## src/rtl/spi_input_conditioner.sv

```systemverilog
// -----------------------------------------------------------------------------
// spi_input_conditioner
//
// Purpose:
//   Brings the raw, asynchronous SPI pins (sck, cs, mosi) into the clk domain.
//   Each pin goes through the same chain: a two-flop synchronizer, a debounce
//   counter and a conditioned level register. The block also produces
//   registered single-cycle edge strobes. Downstream logic (the SPI FSM and
//   the input shift register) uses these levels and strobes. It never samples
//   the pins or keeps its own copy of the previous sck value.
//
// Ports:
//   clk        in   system clock, rising edge
//   rst_n      in   asynchronous active-low reset
//   sck_pin    in   raw SPI clock pin
//   cs_pin     in   raw chip select pin (active low)
//   mosi_pin   in   raw master-out data pin
//   sck_cond   out  conditioned SCK level (never gated)
//   cs_cond    out  conditioned CS level (1 = deselected)
//   mosi_cond  out  conditioned MOSI level
//   sck_rise   out  strobe: accepted SCK 0->1 while selected
//   sck_fall   out  strobe: accepted SCK 1->0 while selected
//   cs_fall    out  strobe: frame start (accepted CS 1->0)
//   cs_rise    out  strobe: frame end (accepted CS 0->1)
//
// Handshake: there is none. Every output is valid on every cycle after reset
// release. The strobes are valid-only pulses: each lasts exactly one cycle
// and has no ready or back-pressure path.
// -----------------------------------------------------------------------------
module spi_input_conditioner #(
   parameter int WAIT_CYCLES   = 3,
   parameter int COUNTER_WIDTH = 3
) (
   input  logic clk,
   input  logic rst_n,
   input  logic sck_pin,
   input  logic cs_pin,
   input  logic mosi_pin,
   output logic sck_cond,
   output logic cs_cond,
   output logic mosi_cond,
   output logic sck_rise,
   output logic sck_fall,
   output logic cs_fall,
   output logic cs_rise
);

   // Channel index within the packed per-channel vectors
   localparam int CH_SCK  = 0;
   localparam int CH_CS   = 1;
   localparam int CH_MOSI = 2;

   // CS idles high (deselected); SCK and MOSI idle low
   localparam logic [2:0] RST_LEVEL = 3'b010;

   // Terminal count: the change is accepted on the cycle in which the counter
   // already holds WAIT_CYCLES-1, so s1 must differ for WAIT_CYCLES edges.
   localparam logic [COUNTER_WIDTH-1:0] CNT_MAX = COUNTER_WIDTH'(WAIT_CYCLES - 1);

   logic [2:0]               w_pin;
   logic [2:0]               r_s0;
   logic [2:0]               r_s1;
   logic [2:0]               r_cond;
   logic [COUNTER_WIDTH-1:0] r_cnt [3];
   logic [2:0]               w_accept;
   logic [2:0]               w_cond_next;

   logic r_sck_rise;
   logic r_sck_fall;
   logic r_cs_fall;
   logic r_cs_rise;

   assign w_pin = {mosi_pin, cs_pin, sck_pin};

   // Acceptance decision and the value each cond register takes on this edge.
   // The SCK strobe gate needs the CS level after this edge, so it uses
   // w_cond_next instead of r_cond. That lets a coincident cs_fall pass the
   // sck strobe and makes a coincident cs_rise block it.
   always_comb begin
      w_accept    = '0;
      w_cond_next = r_cond;
      for (int i = 0; i < 3; i++) begin
         w_accept[i]    = (r_s1[i] != r_cond[i]) && (r_cnt[i] == CNT_MAX);
         w_cond_next[i] = w_accept[i] ? r_s1[i] : r_cond[i];
      end
   end

   always_ff @(posedge clk or negedge rst_n) begin
      if (!rst_n) begin
         r_s0       <= RST_LEVEL;
         r_s1       <= RST_LEVEL;
         r_cond     <= RST_LEVEL;
         for (int i = 0; i < 3; i++) begin
            r_cnt[i] <= '0;
         end
         r_sck_rise <= 1'b0;
         r_sck_fall <= 1'b0;
         r_cs_fall  <= 1'b0;
         r_cs_rise  <= 1'b0;
      end else begin
         r_s0   <= w_pin;
         r_s1   <= r_s0;
         r_cond <= w_cond_next;

         // Counter clears when the input matches again (glitch rejected) or
         // when the change is accepted. It therefore never passes CNT_MAX.
         for (int i = 0; i < 3; i++) begin
            if ((r_s1[i] == r_cond[i]) || w_accept[i]) begin
               r_cnt[i] <= '0;
            end else begin
               r_cnt[i] <= r_cnt[i] + 1'b1;
            end
         end

         r_sck_rise <= w_accept[CH_SCK] &  r_s1[CH_SCK] & ~w_cond_next[CH_CS];
         r_sck_fall <= w_accept[CH_SCK] & ~r_s1[CH_SCK] & ~w_cond_next[CH_CS];
         r_cs_fall  <= w_accept[CH_CS]  & ~r_s1[CH_CS];
         r_cs_rise  <= w_accept[CH_CS]  &  r_s1[CH_CS];
      end
   end

   assign sck_cond  = r_cond[CH_SCK];
   assign cs_cond   = r_cond[CH_CS];
   assign mosi_cond = r_cond[CH_MOSI];
   assign sck_rise  = r_sck_rise;
   assign sck_fall  = r_sck_fall;
   assign cs_fall   = r_cs_fall;
   assign cs_rise   = r_cs_rise;

endmodule

```

## config.mk

```make
export PLATFORM = asap7
export DESIGN_NAME = spi_input_conditioner
export DESIGN_NICKNAME = d
export VERILOG_FILES = /design/src/rtl/spi_input_conditioner.sv
export SDC_FILE = /design/constraint.sdc
export NUM_CORES = 1
export LEC_CHECK = 0
export ABC_AREA = 0
export ABC_CLOCK_PERIOD_IN_PS = 230
export BUFFER_PORTS_ARGS = -buffer_cell BUFx2_ASAP7_75t_R
export CORE_MARGIN = 0.5
export CORE_UTILIZATION = 40
export CORNER = TC
export CTS_CLUSTER_SIZE = 25
export DETAILED_ROUTE_END_ITERATION = 7
export GPL_ROUTABILITY_DRIVEN = 0
export PLACE_DENSITY_LB_ADDON = 0.3
export SLEW_MARGIN = 20
export SYNTH_ARGS = -nofsm -noshare
export SYNTH_HDL_FRONTEND = slang
export SYNTH_SLANG_ARGS = --single-unit
```

## constraint.sdc

```tcl
# times in ps, capacitances in fF
create_clock -name clk -period 230 [get_ports clk]
set_input_delay 34.5 -clock clk [delete_from_list [all_inputs] [get_ports clk]]
set_output_delay 34.5 -clock clk [all_outputs]
set_load 10 [all_outputs]
```

Word level (Yosys, flattened, before mapping)
Cells that the tools add are included.
{"block": "word_totals", "latchBits": 0, "regBits": 22, "elab_cells": 43, "n_memories": 0, "out_inout_bits": 7, "ramBits": 0, "rom_bits": 0}
{"block": "classes", "n_div": 0, "muxes": 4, "eq_ne": 9, "magnitude_cmp": 0, "add_sub_neg": 3, "bitwise_logic": 9, "n_reduce_logical": 6, "n_mul": 0, "n_shift": 0}
{"cell": "3-bit by 1-bit adder with 3-bit output (second input constant)", "n": 3}
{"cell": "3-bit by 2-bit == test with 1-bit output (second input constant)", "n": 3}
{"cell": "3-bit two-way mux", "n": 3}
{"cell": "1-bit AND", "n": 6}
{"cell": "1-bit == test", "n": 3}
{"cell": "1-bit logical AND", "n": 3}
{"cell": "1-bit logical OR", "n": 3}
{"cell": "1-bit inequality test", "n": 3}
{"cell": "1-bit NOT", "n": 3}
{"cell": "1-bit two-way mux", "n": 1}

Depth between registers and ports, before layout
Gate-level depths: netlist of the first run.
{"block": "logic_depth", "ltp_word": 5, "mapped_depth": 3, "ltp_nobuf": 3}

Worst setup path before layout of the first run
No wires, ideal clock.
{"block": "synth_timing", "path_kind": "register -> register", "startpoint": "register r_cond[1]", "endpoint": "register r_cs_fall (netlist: cs_fall)", "arrival_time_ps": 160.5, "stages_incl_launch_ff": 3, "slack_ps": 47.1, "setup_ps": 22.4, "path_buffers": 0, "path_cell_list": "DFFASRHQNx1 -> INVx1 -> AND3x1"}
{"block": "synth_between", "elab_chain_cells": 3}
{"item": "start, declared", "line": "63", "source": "logic [2:0] r_cond;"}
{"item": "start signal, assigned", "line": "103", "source": "r_cond <= w_cond_next;"}
{"item": "1-bit inequality test", "line": "83", "source": "w_accept[i] = (r_s1[i] != r_cond[i]) && (r_cnt[i] == CNT_MAX);"}
{"item": "1-bit logical AND", "line": "83"}
{"item": "1-bit AND", "line": "117", "source": "r_cs_fall <= w_accept[CH_CS] & ~r_s1[CH_CS];"}
{"item": "end signal, assigned", "line": "117"}
{"item": "end, declared", "line": "70", "source": "logic r_cs_fall;"}
No other way between the ends.
A chain may end at the register's enable or synchronous reset.

Final worst setup path of the first run
{"block": "layout_timing", "startpoint": "register r_cond[1]", "endpoint": "output cs_cond"}
{"item": "end, declared", "line": "40", "source": "output logic cs_cond,"}
No word-level cell between the ends.

==> results of run 1 <==
[sequential cells by signal, indices dropped and copies added, names as in the netlist]
signal	cells
r_cnt	9
r_cond	3
cs_fall	1
r_s0	3
sck_fall	1
r_s1	3
sck_rise	1
cs_rise	1
[power by group through the flow]
stage / sequential, W / combinational [W] / clock [W]
after floorplan: 0.000164 / 0.000140 / 0
after global placement: 0.000167 / 0.000160 / 0
after detailed placement: 0.000168 / 0.000162 / 0
after CTS: 0.000165 / 0.000165 / 0.0000460
after global routing: 0.000168 / 0.000172 / 0.0000488
final: 0.000165 / 0.000165 / 0.0000445
[cell type report]
type | instances | share of cell area, %
repair buffers | 18 | 7.66
flip-flops and latches | 22 | 48.7
well taps | 42 | 7.15
multi-input cells | 41 | 24.0
inverters | 21 | 5.62
tie cells | 22 | 5.62
clock buffers | 3 | 1.28
[cell families after synthesis]
kind of cell | after synthesis | share of synthesized area [%]
other | 1 | 0.325
buffers and inverters | 21 | 7.15
AO/OA/AOI/OAI | 14 | 10.9
XOR/XNOR | 3 | 3.58
AND/OR/NAND/NOR | 24 | 16.0
flip-flops | 22 | 62.0
[synth_stat cells]
master       count  area share, %
OR3x1            4            2.6
AND4x2           1           0.87
OA211x2          5            4.3
AND4x1           1           0.76
INVx2            1           0.43
AOI21x1          1           0.87
INVx3            1           0.54
OR4x1            1           0.76
NAND2x1          1           0.65
NOR2x1           1           0.65
XOR2x2           3            3.6
TIEHIx1          1           0.33
AO21x1           3            2.0
INVx1           19            6.2
DFFASRHQNx1     22             62
AND3x1          10            6.5
OA21x2           5            3.8
AND2x2           5            3.3
[worst max-delay path, cell delays in order, from the launching register on]
cell and delay, ps:
DFFASRHQNx1 77, INVx1 19, BUFx2 40
[final timing paths]
| kind | start | to | slack [ps] | cells after the start |
|---|---|---|---|---|
| setup / recovery | r_cond[1]$_DFF_PN1_ | cs_cond | 12 | 2 |
| hold / removal | rst_n | r_s1[0]$_DFF_PN0_ | 11 | 2 |
| setup reg to reg | r_cnt[4]$_DFF_PN0_ | sck_rise$_DFF_PN0_ | 45 | 3 |
| hold reg to reg | r_s0[0]$_DFF_PN0_ | r_s1[0]$_DFF_PN0_ | 42 | 1 |
| max in group asynchronous | rst_n | r_cond[1]$_DFF_PN1_ | 166 | 2 |
| min in group clk | mosi_pin | r_s0[2]$_DFF_PN0_ | 17 | 3 |
[per-layer routing]
layer | wire, um | part of all wire, % | vias to the layer above | track usage [%]
M1 | - | - | 334 | -
M2 | 66 | 36 | 481 | 12.5
M4 | 13 | 7.1 | 7 | 1.72
M5 | 3 | 1.6 | 0 | 2.20
M3 | 97 | 53 | 37 | 11.8
M6 | 0 | 0 | 0 | 0
M7 | 0 | 0 | - | 0
[stage by stage]
stage               hold slack, ps  instances
detailed placement            40.0        159
CTS                           11.7        169
global route                  10.8        169
floorplan                     7.83        106
finish                        10.9        169
global placement              39.9        159
[cells in the final DEF (no fill, tap or decap), drive strengths merged]
cell type and n:
DFFASRHQN 22, AO21 3, AND3 10, XOR2 3, OR4 1, AOI21 1, AND2 5, NOR2 1
BUF 21, TIEHI 22, OR3 4, NAND2 1, OA211 5, AND4 2, OA21 5, INV 21
[what timing repair did]
action	in CTS	in global routing
endpoints found under the hold margin	22	0
hold buffers	7	0
setup buffers	0	0
gates resized for setup	0	0
==> metrics.yaml, run 1 <==
outcome: "completed"
seqPwrFrac_pct: 44.0
pwr-share-comb_pct: 44.1
final_max_slew_viol_count: 0
fin_crit_ps: 218
dieArea_sq_um: 46.2
clk_latency_ps: 46
crit_fanout: 4
grt.total_usage_pct: 5.74
synth_cell_types: 18
fp-row-count: 21
skew_ps: 4.07
power_leakage_nw: 10.1
power_switching_share_pct: 41.8
p_clk_share_pct: 11.9
required_ps: 196
die_x_um: 6.80
worst_slack_ps: 12.1
dr.pass1.iters: 2
cts_buffer_depth: 2
utilization_pct: 52.8
syn_area_per_cell_sq_um: 0.158
grt_remaining_overflow: 0
setup_viol_count_final: 0
areaGrowthSynthToFinish_pct: 27.3
post-place-ws_ps: 52.2
root_buffer: "BUFx2"
hold_violations: 0
hp-class: "in -> async"
fin_crit_sh_pct: 94.7
drive_gt1_share_pct: 33.1
die_h_um: 6.80
multi_input_area_sq_um: 4.11
p_sw_w: 0.000157
numCtsBuffers: 3
cts_tree: "built"
h-tree-depth: 1
netlist_instances: 85
grt_setup_unrepaired: "false"
postPlaceCellArea_sq_um: 16.4
drc: 0
fin_setup_tns_ps: 0
fillers: 180
ios: 12
grt_pass1_vias: 818
vias: 859
grt_max_degree: 23
report.power.total_w: 0.000375
ys_seq_area_share_pct: 62.0
synth_warnings: 1
crit_arrival_ps: 183
crit_path_end_kind: "output port"
p_int_w: 0.000218
core-area_sq_um: 32.5
worstSetupStartpointType: "register"
worst_pin_slew_ps: 98.0
ys_seq_elements: 22
initial_utilization_pct: 41.5
register_area_sq_um: 8.34
maxCapViolCount: 0
worst_ir_drop_vdd_mv: 11.0
clkTransAtPathRegs_ps: 34
dpl.hpwl_um: 134
drtAntennaViolNets: 0
antenna_cells: 0
drt_iter0_drc: 21
path_class: "reg -> out"
fmax_mhz: 4590
num-nets-final: 134
grt_pass1_wl_um: 318
wirelength_um: 182
maxSlewHeadroom_pct: 69.4
stdcell_area_sq_um: 17.1
synth_area_sq_um: 13.5
port_buffers: 11
routed_via_density: 5.08
cts.sinks: 22
wl_per_cell_um: 1.08
power_density_mw_per_mm2: 21900
Note: power is estimated with default switching activity, not from simulation.
==> run 2, diff against run 1 <==
--- a/config.mk
+++ b/config.mk
@@ -8,6 +8,7 @@
 export ABC_AREA = 0
 export ABC_CLOCK_PERIOD_IN_PS = 230
 export BUFFER_PORTS_ARGS = -buffer_cell BUFx2_ASAP7_75t_R
+export CORE_ASPECT_RATIO = 1.1
 export CORE_MARGIN = 0.5
 export CORE_UTILIZATION = 40
 export CORNER = TC
==> metrics.yaml, run 2 (synthesis results as in run 1) <==
outcome: "completed"
slowest_stage: "DFFASRHQNx1"
root_buffer: "BUFx2"
dpl.hpwl_um: 135
wirelength_um: 179
vias: 846
fin_crit_ps: 215
grt.total_usage_pct: 5.52
drc: 0
cts.sinks: 22
wl_m3_um: 95
max_stage_delay_ps: 77
crit_fanout: 3
h-tree-depth: 1
crit_path_end_kind: "output port"
areaGrowthSynthToFinish_pct: 30.3
stdcell_area_sq_um: 17.5
routed_via_density: 4.86
whs_ps: 8.62
drtAntennaViolNets: 0
final_max_slew_viol_count: 0
r2r_end: "sck_rise$_DFF_PN0_"
maxCapViolCount: 0
grt_remaining_overflow: 0
die_h_um: 7.08
core-area_sq_um: 32.4
worst_pin_slew_ps: 97.6
dr.pass1.iters: 2
port_buffers: 11
antenna_cells: 0
die_x_um: 6.53
grt_max_degree: 23
initial_utilization_pct: 41.5
hold_violations: 0
fin_setup_tns_ps: 0
clkTransAtPathRegs_ps: 37
power_leakage_nw: 10.5
fin_crit_sh_pct: 93.7
r2r_slack_ps: 45
r2r_cells: 3
largest_reg_flops: 9
crit_arrival_ps: 181
num-nets-final: 136
maxSlewHeadroom_pct: 69.5
cts-resized-gates: 0
final_cell_mix: "DFFASRHQNx1 (22), TIEHIx1 (22), BUFx2 (21), INVx1 (19), AND3x1 (10)"
required_ps: 196
fp-row-count: 22
report.power.total_w: 0.000397
setup_viol_count_final: 0
crit_start: "r_cond[0]$_DFFE_PN0P_"
grt_pass1_vias: 824
drt_iter0_drc: 24
power_density_mw_per_mm2: 22600
drive_gt1_share_pct: 34.6
path_class: "reg -> out"
skew_ps: 4.45
fmax_mhz: 4640
dieArea_sq_um: 46.3
grt_pass1_wl_um: 323
wl_m4_um: 12
largest_register: "r_cnt"
worstSetupStartpointType: "register"
wl_per_cell_um: 1.03
hp-class: "in -> async"
ios: 12
clk_latency_ps: 47
path_cells: "INVx2, BUFx2"
post-place-ws_ps: 52.5
postPlaceCellArea_sq_um: 16.5
numCtsBuffers: 3
cts_buffer_depth: 2
routedLengthm2_um: 69
grt_setup_unrepaired: "false"
cts_tree: "built"
worst_ir_drop_vdd_mv: 10.4
worst_slack_ps: 14.5
r2r-start: "r_cnt[4]$_DFF_PN0_"
-- run 2: power by group --
group / leakage (nW) / switching (W) / internal (W) / total [W]
clock: 0.443 / 0.0000332 / 0.0000281 / 0.0000613
combinational: 6.48 / 0.0000932 / 0.0000791 / 0.000172
sequential: 3.59 / 0.0000326 / 0.000131 / 0.000164
total: 10.5 / 0.000159 / 0.000238 / 0.000397
-- run 2: cell type report --
class / count / area [sq um]
fill: 180 / 14.9
sequential: 22 / 8.34
multi-input combinational: 41 / 4.11
timing repair buffer: 20 / 1.49
tap: 44 / 1.28
inverter: 21 / 0.962
tie: 22 / 0.962
clock buffer: 4 / 0.394
-- run 2: what timing repair did --
item                                    4_1_cts  5_1_grt
hold endpoints to repair                     22        0
hold buffers                                  7        0
endpoints found under the setup margin        0        1
setup buffers                                 0        2
-- run 2: metal layers --
| layer | track usage (%) | vias up | share of wire (%) |
|---|---|---|---|
| M7 | 0 | - | 0 |
| M6 | 0 | 0 | 0 |
| M5 | 1.50 | 0 | 1.1 |
| M4 | 1.66 | 4 | 6.7 |
| M3 | 12.2 | 39 | 53 |
| M2 | 11.4 | 464 | 39 |
| M1 | - | 339 | - |
-- run 2: stage by stage --
stage,std cells,util [%]
after global routing,174,54.1
after detailed placement,161,50.8
after floorplan,106,-
after CTS,172,53.6
after global placement,161,50.8
final,174,54.1
-- run 2: how the worst max path moves through the flow --
stage | to | slack (ps) | cells after the start
5_1_grt | sck_cond | 8 | 2
6_report | sck_cond | 15 | 2
3_5_place_dp | sck_rise$_DFF_PN0_ | 52 | 3
2_1_floorplan | cs_fall$_DFF_PN0_ | 47 | 2
3_3_place_gp | sck_rise$_DFF_PN0_ | 56 | 3
4_1_cts | cs_cond | 9 | 2
-- run 2: worst max-delay path: cells and delay by family (launching register included) --
| family | cells | cell delay (ps) |
|---|---|---|
| flops | 1 | 77 |
| buf+inv | 2 | 56 |
==> run 3, diff against run 2 <==
--- a/config.mk
+++ b/config.mk
@@ -7,7 +7,7 @@
 export LEC_CHECK = 0
 export ABC_AREA = 0
 export ABC_CLOCK_PERIOD_IN_PS = 230
-export BUFFER_PORTS_ARGS = -buffer_cell BUFx2_ASAP7_75t_R
+export BUFFER_PORTS_ARGS = -buffer_cell BUFx3_ASAP7_75t_R
 export CORE_ASPECT_RATIO = 1.1
 export CORE_MARGIN = 0.5
 export CORE_UTILIZATION = 40
==> metrics.yaml, run 3 (synthesis results as in run 1) <==
outcome: "completed"
final_cell_mix: "DFFASRHQNx1 (22), TIEHIx1 (22), INVx1 (19), BUFx3 (11)"
cts.sinks: 22
drc: 0
dpl.hpwl_um: 137
power_leakage_nw: 10.6
grt_remaining_overflow: 0
crit_arrival_ps: 179
maxSlewHeadroom_pct: 78.8
root_buffer: "BUFx2"
crit_fanout: 4
crit_path_end_kind: "output port"
grt_max_degree: 23
ios: 12
cts_tree: "built"
grt_pass1_vias: 813
grt_setup_unrepaired: "false"
clk_latency_ps: 46
fmax_mhz: 4690
hold_violations: 0
setup_viol_count_final: 0
path_cells: "INVx1, BUFx3"
drtAntennaViolNets: 0
core-area_sq_um: 32.4
die_x_um: 6.53
cts-resized-gates: 0
areaGrowthSynthToFinish_pct: 28.9
die_h_um: 7.08
final_max_slew_viol_count: 0
cts_buffer_depth: 2
largest_reg_flops: 9
clkTransAtPathRegs_ps: 34
worst_pin_slew_ps: 67.9
post-place-ws_ps: 51.2
power_density_mw_per_mm2: 21800
report.power.total_w: 0.000378
antenna_cells: 0
fin_setup_tns_ps: 0
initial_utilization_pct: 41.5
wirelength_um: 181
numCtsBuffers: 3
fin_crit_ps: 213
h-tree-depth: 1
maxCapViolCount: 0
vias: 826
wl_per_cell_um: 1.06
r2r_cells: 3
num-nets-final: 134
hp-class: "in -> async"
post-cts-setup-buffers: 0
worstSetupStartpointType: "register"
dieArea_sq_um: 46.3
grt_pass1_wl_um: 322
path_class: "reg -> out"
utilization_pct: 53.6
max_stage_delay_ps: 77
slowest_stage: "DFFASRHQNx1"
required_ps: 196
drive_gt1_share_pct: 33.1
worst_ir_drop_vdd_mv: 9.75
fin_crit_sh_pct: 92.7
dr.pass1.iters: 2
drt_iter0_drc: 23
port_buffers: 11
largest_register: "r_cnt"
r2r_slack_ps: 44
routed_via_density: 4.83
fp-row-count: 22
worst_slack_ps: 16.9
grt.total_usage_pct: 5.49
skew_ps: 4.53
## run 3: changes by cell type in the layout (fill, tap and decap cells not counted), sizes merged
cell / before / now
BUF: 24 / 21
## run 3: final timing paths
check | from | to
min in group clk | cs_pin | r_s0[1]$_DFF_PN1_
worst max-delay path | r_cond[1]$_DFF_PN1_ | cs_cond
max in group asynchronous | rst_n | r_s0[1]$_DFF_PN1_
worst min register to register | r_s0[2]$_DFF_PN0_ | r_s1[2]$_DFF_PN0_
worst max register to register | r_cnt[4]$_DFF_PN0_ | sck_rise$_DFF_PN0_
worst min-delay path | rst_n | cs_fall$_DFF_PN0_
## run 3: layout make-up
class,instances,area [sq um]
fillers,187,15.0
flip-flops and latches,22,8.34
multi-input cells,41,4.11
repair buffers,18,1.47
well taps,44,1.28
inverters,21,0.962
tie cells,22,0.962
clock buffers,3,0.219
## run 3: metal layers
metal | vias up | share of wire [%] | global-route usage, % | wire length [um]
M3 | 28 | 51 | 11.2 | 92
M5 | 0 | 2.8 | 2.34 | 5
M4 | 7 | 5.5 | 1.38 | 10
M2 | 457 | 40 | 12.1 | 73
M1 | 334 | - | - | -
M6 | 0 | 0 | 0 | 0
M7 | - | 0 | 0 | 0
## run 3: through the flow
stage	hold WS (ps)	instances	area [sq um]
3_3_place_gp	38.6	161	16.6
6_report	1.32	171	17.4
2_1_floorplan	7.83	106	14.4
4_1_cts	1.17	171	17.4
3_5_place_dp	38.6	161	16.6
5_1_grt	1.70	171	17.4
## run 3: repair_timing
action | in CTS | in global routing
hold endpoints to repair | 25 | 0
hold buffers | 7 | 0
endpoints found under the setup margin | 0 | 0
## run 3: power breakdown
group          switching [W]  internal [W]  leakage (nW)
Clock              0.0000308     0.0000137         0.205
Sequential         0.0000336      0.000131          3.59
Combinational      0.0000914     0.0000771          6.77
Total               0.000156      0.000222          10.6
## run 3: worst max-delay path: cells and delay by family, from the launching register on
kind	cells	cell delay (ps)
flip-flops	1	77
buffers and inverters	2	54
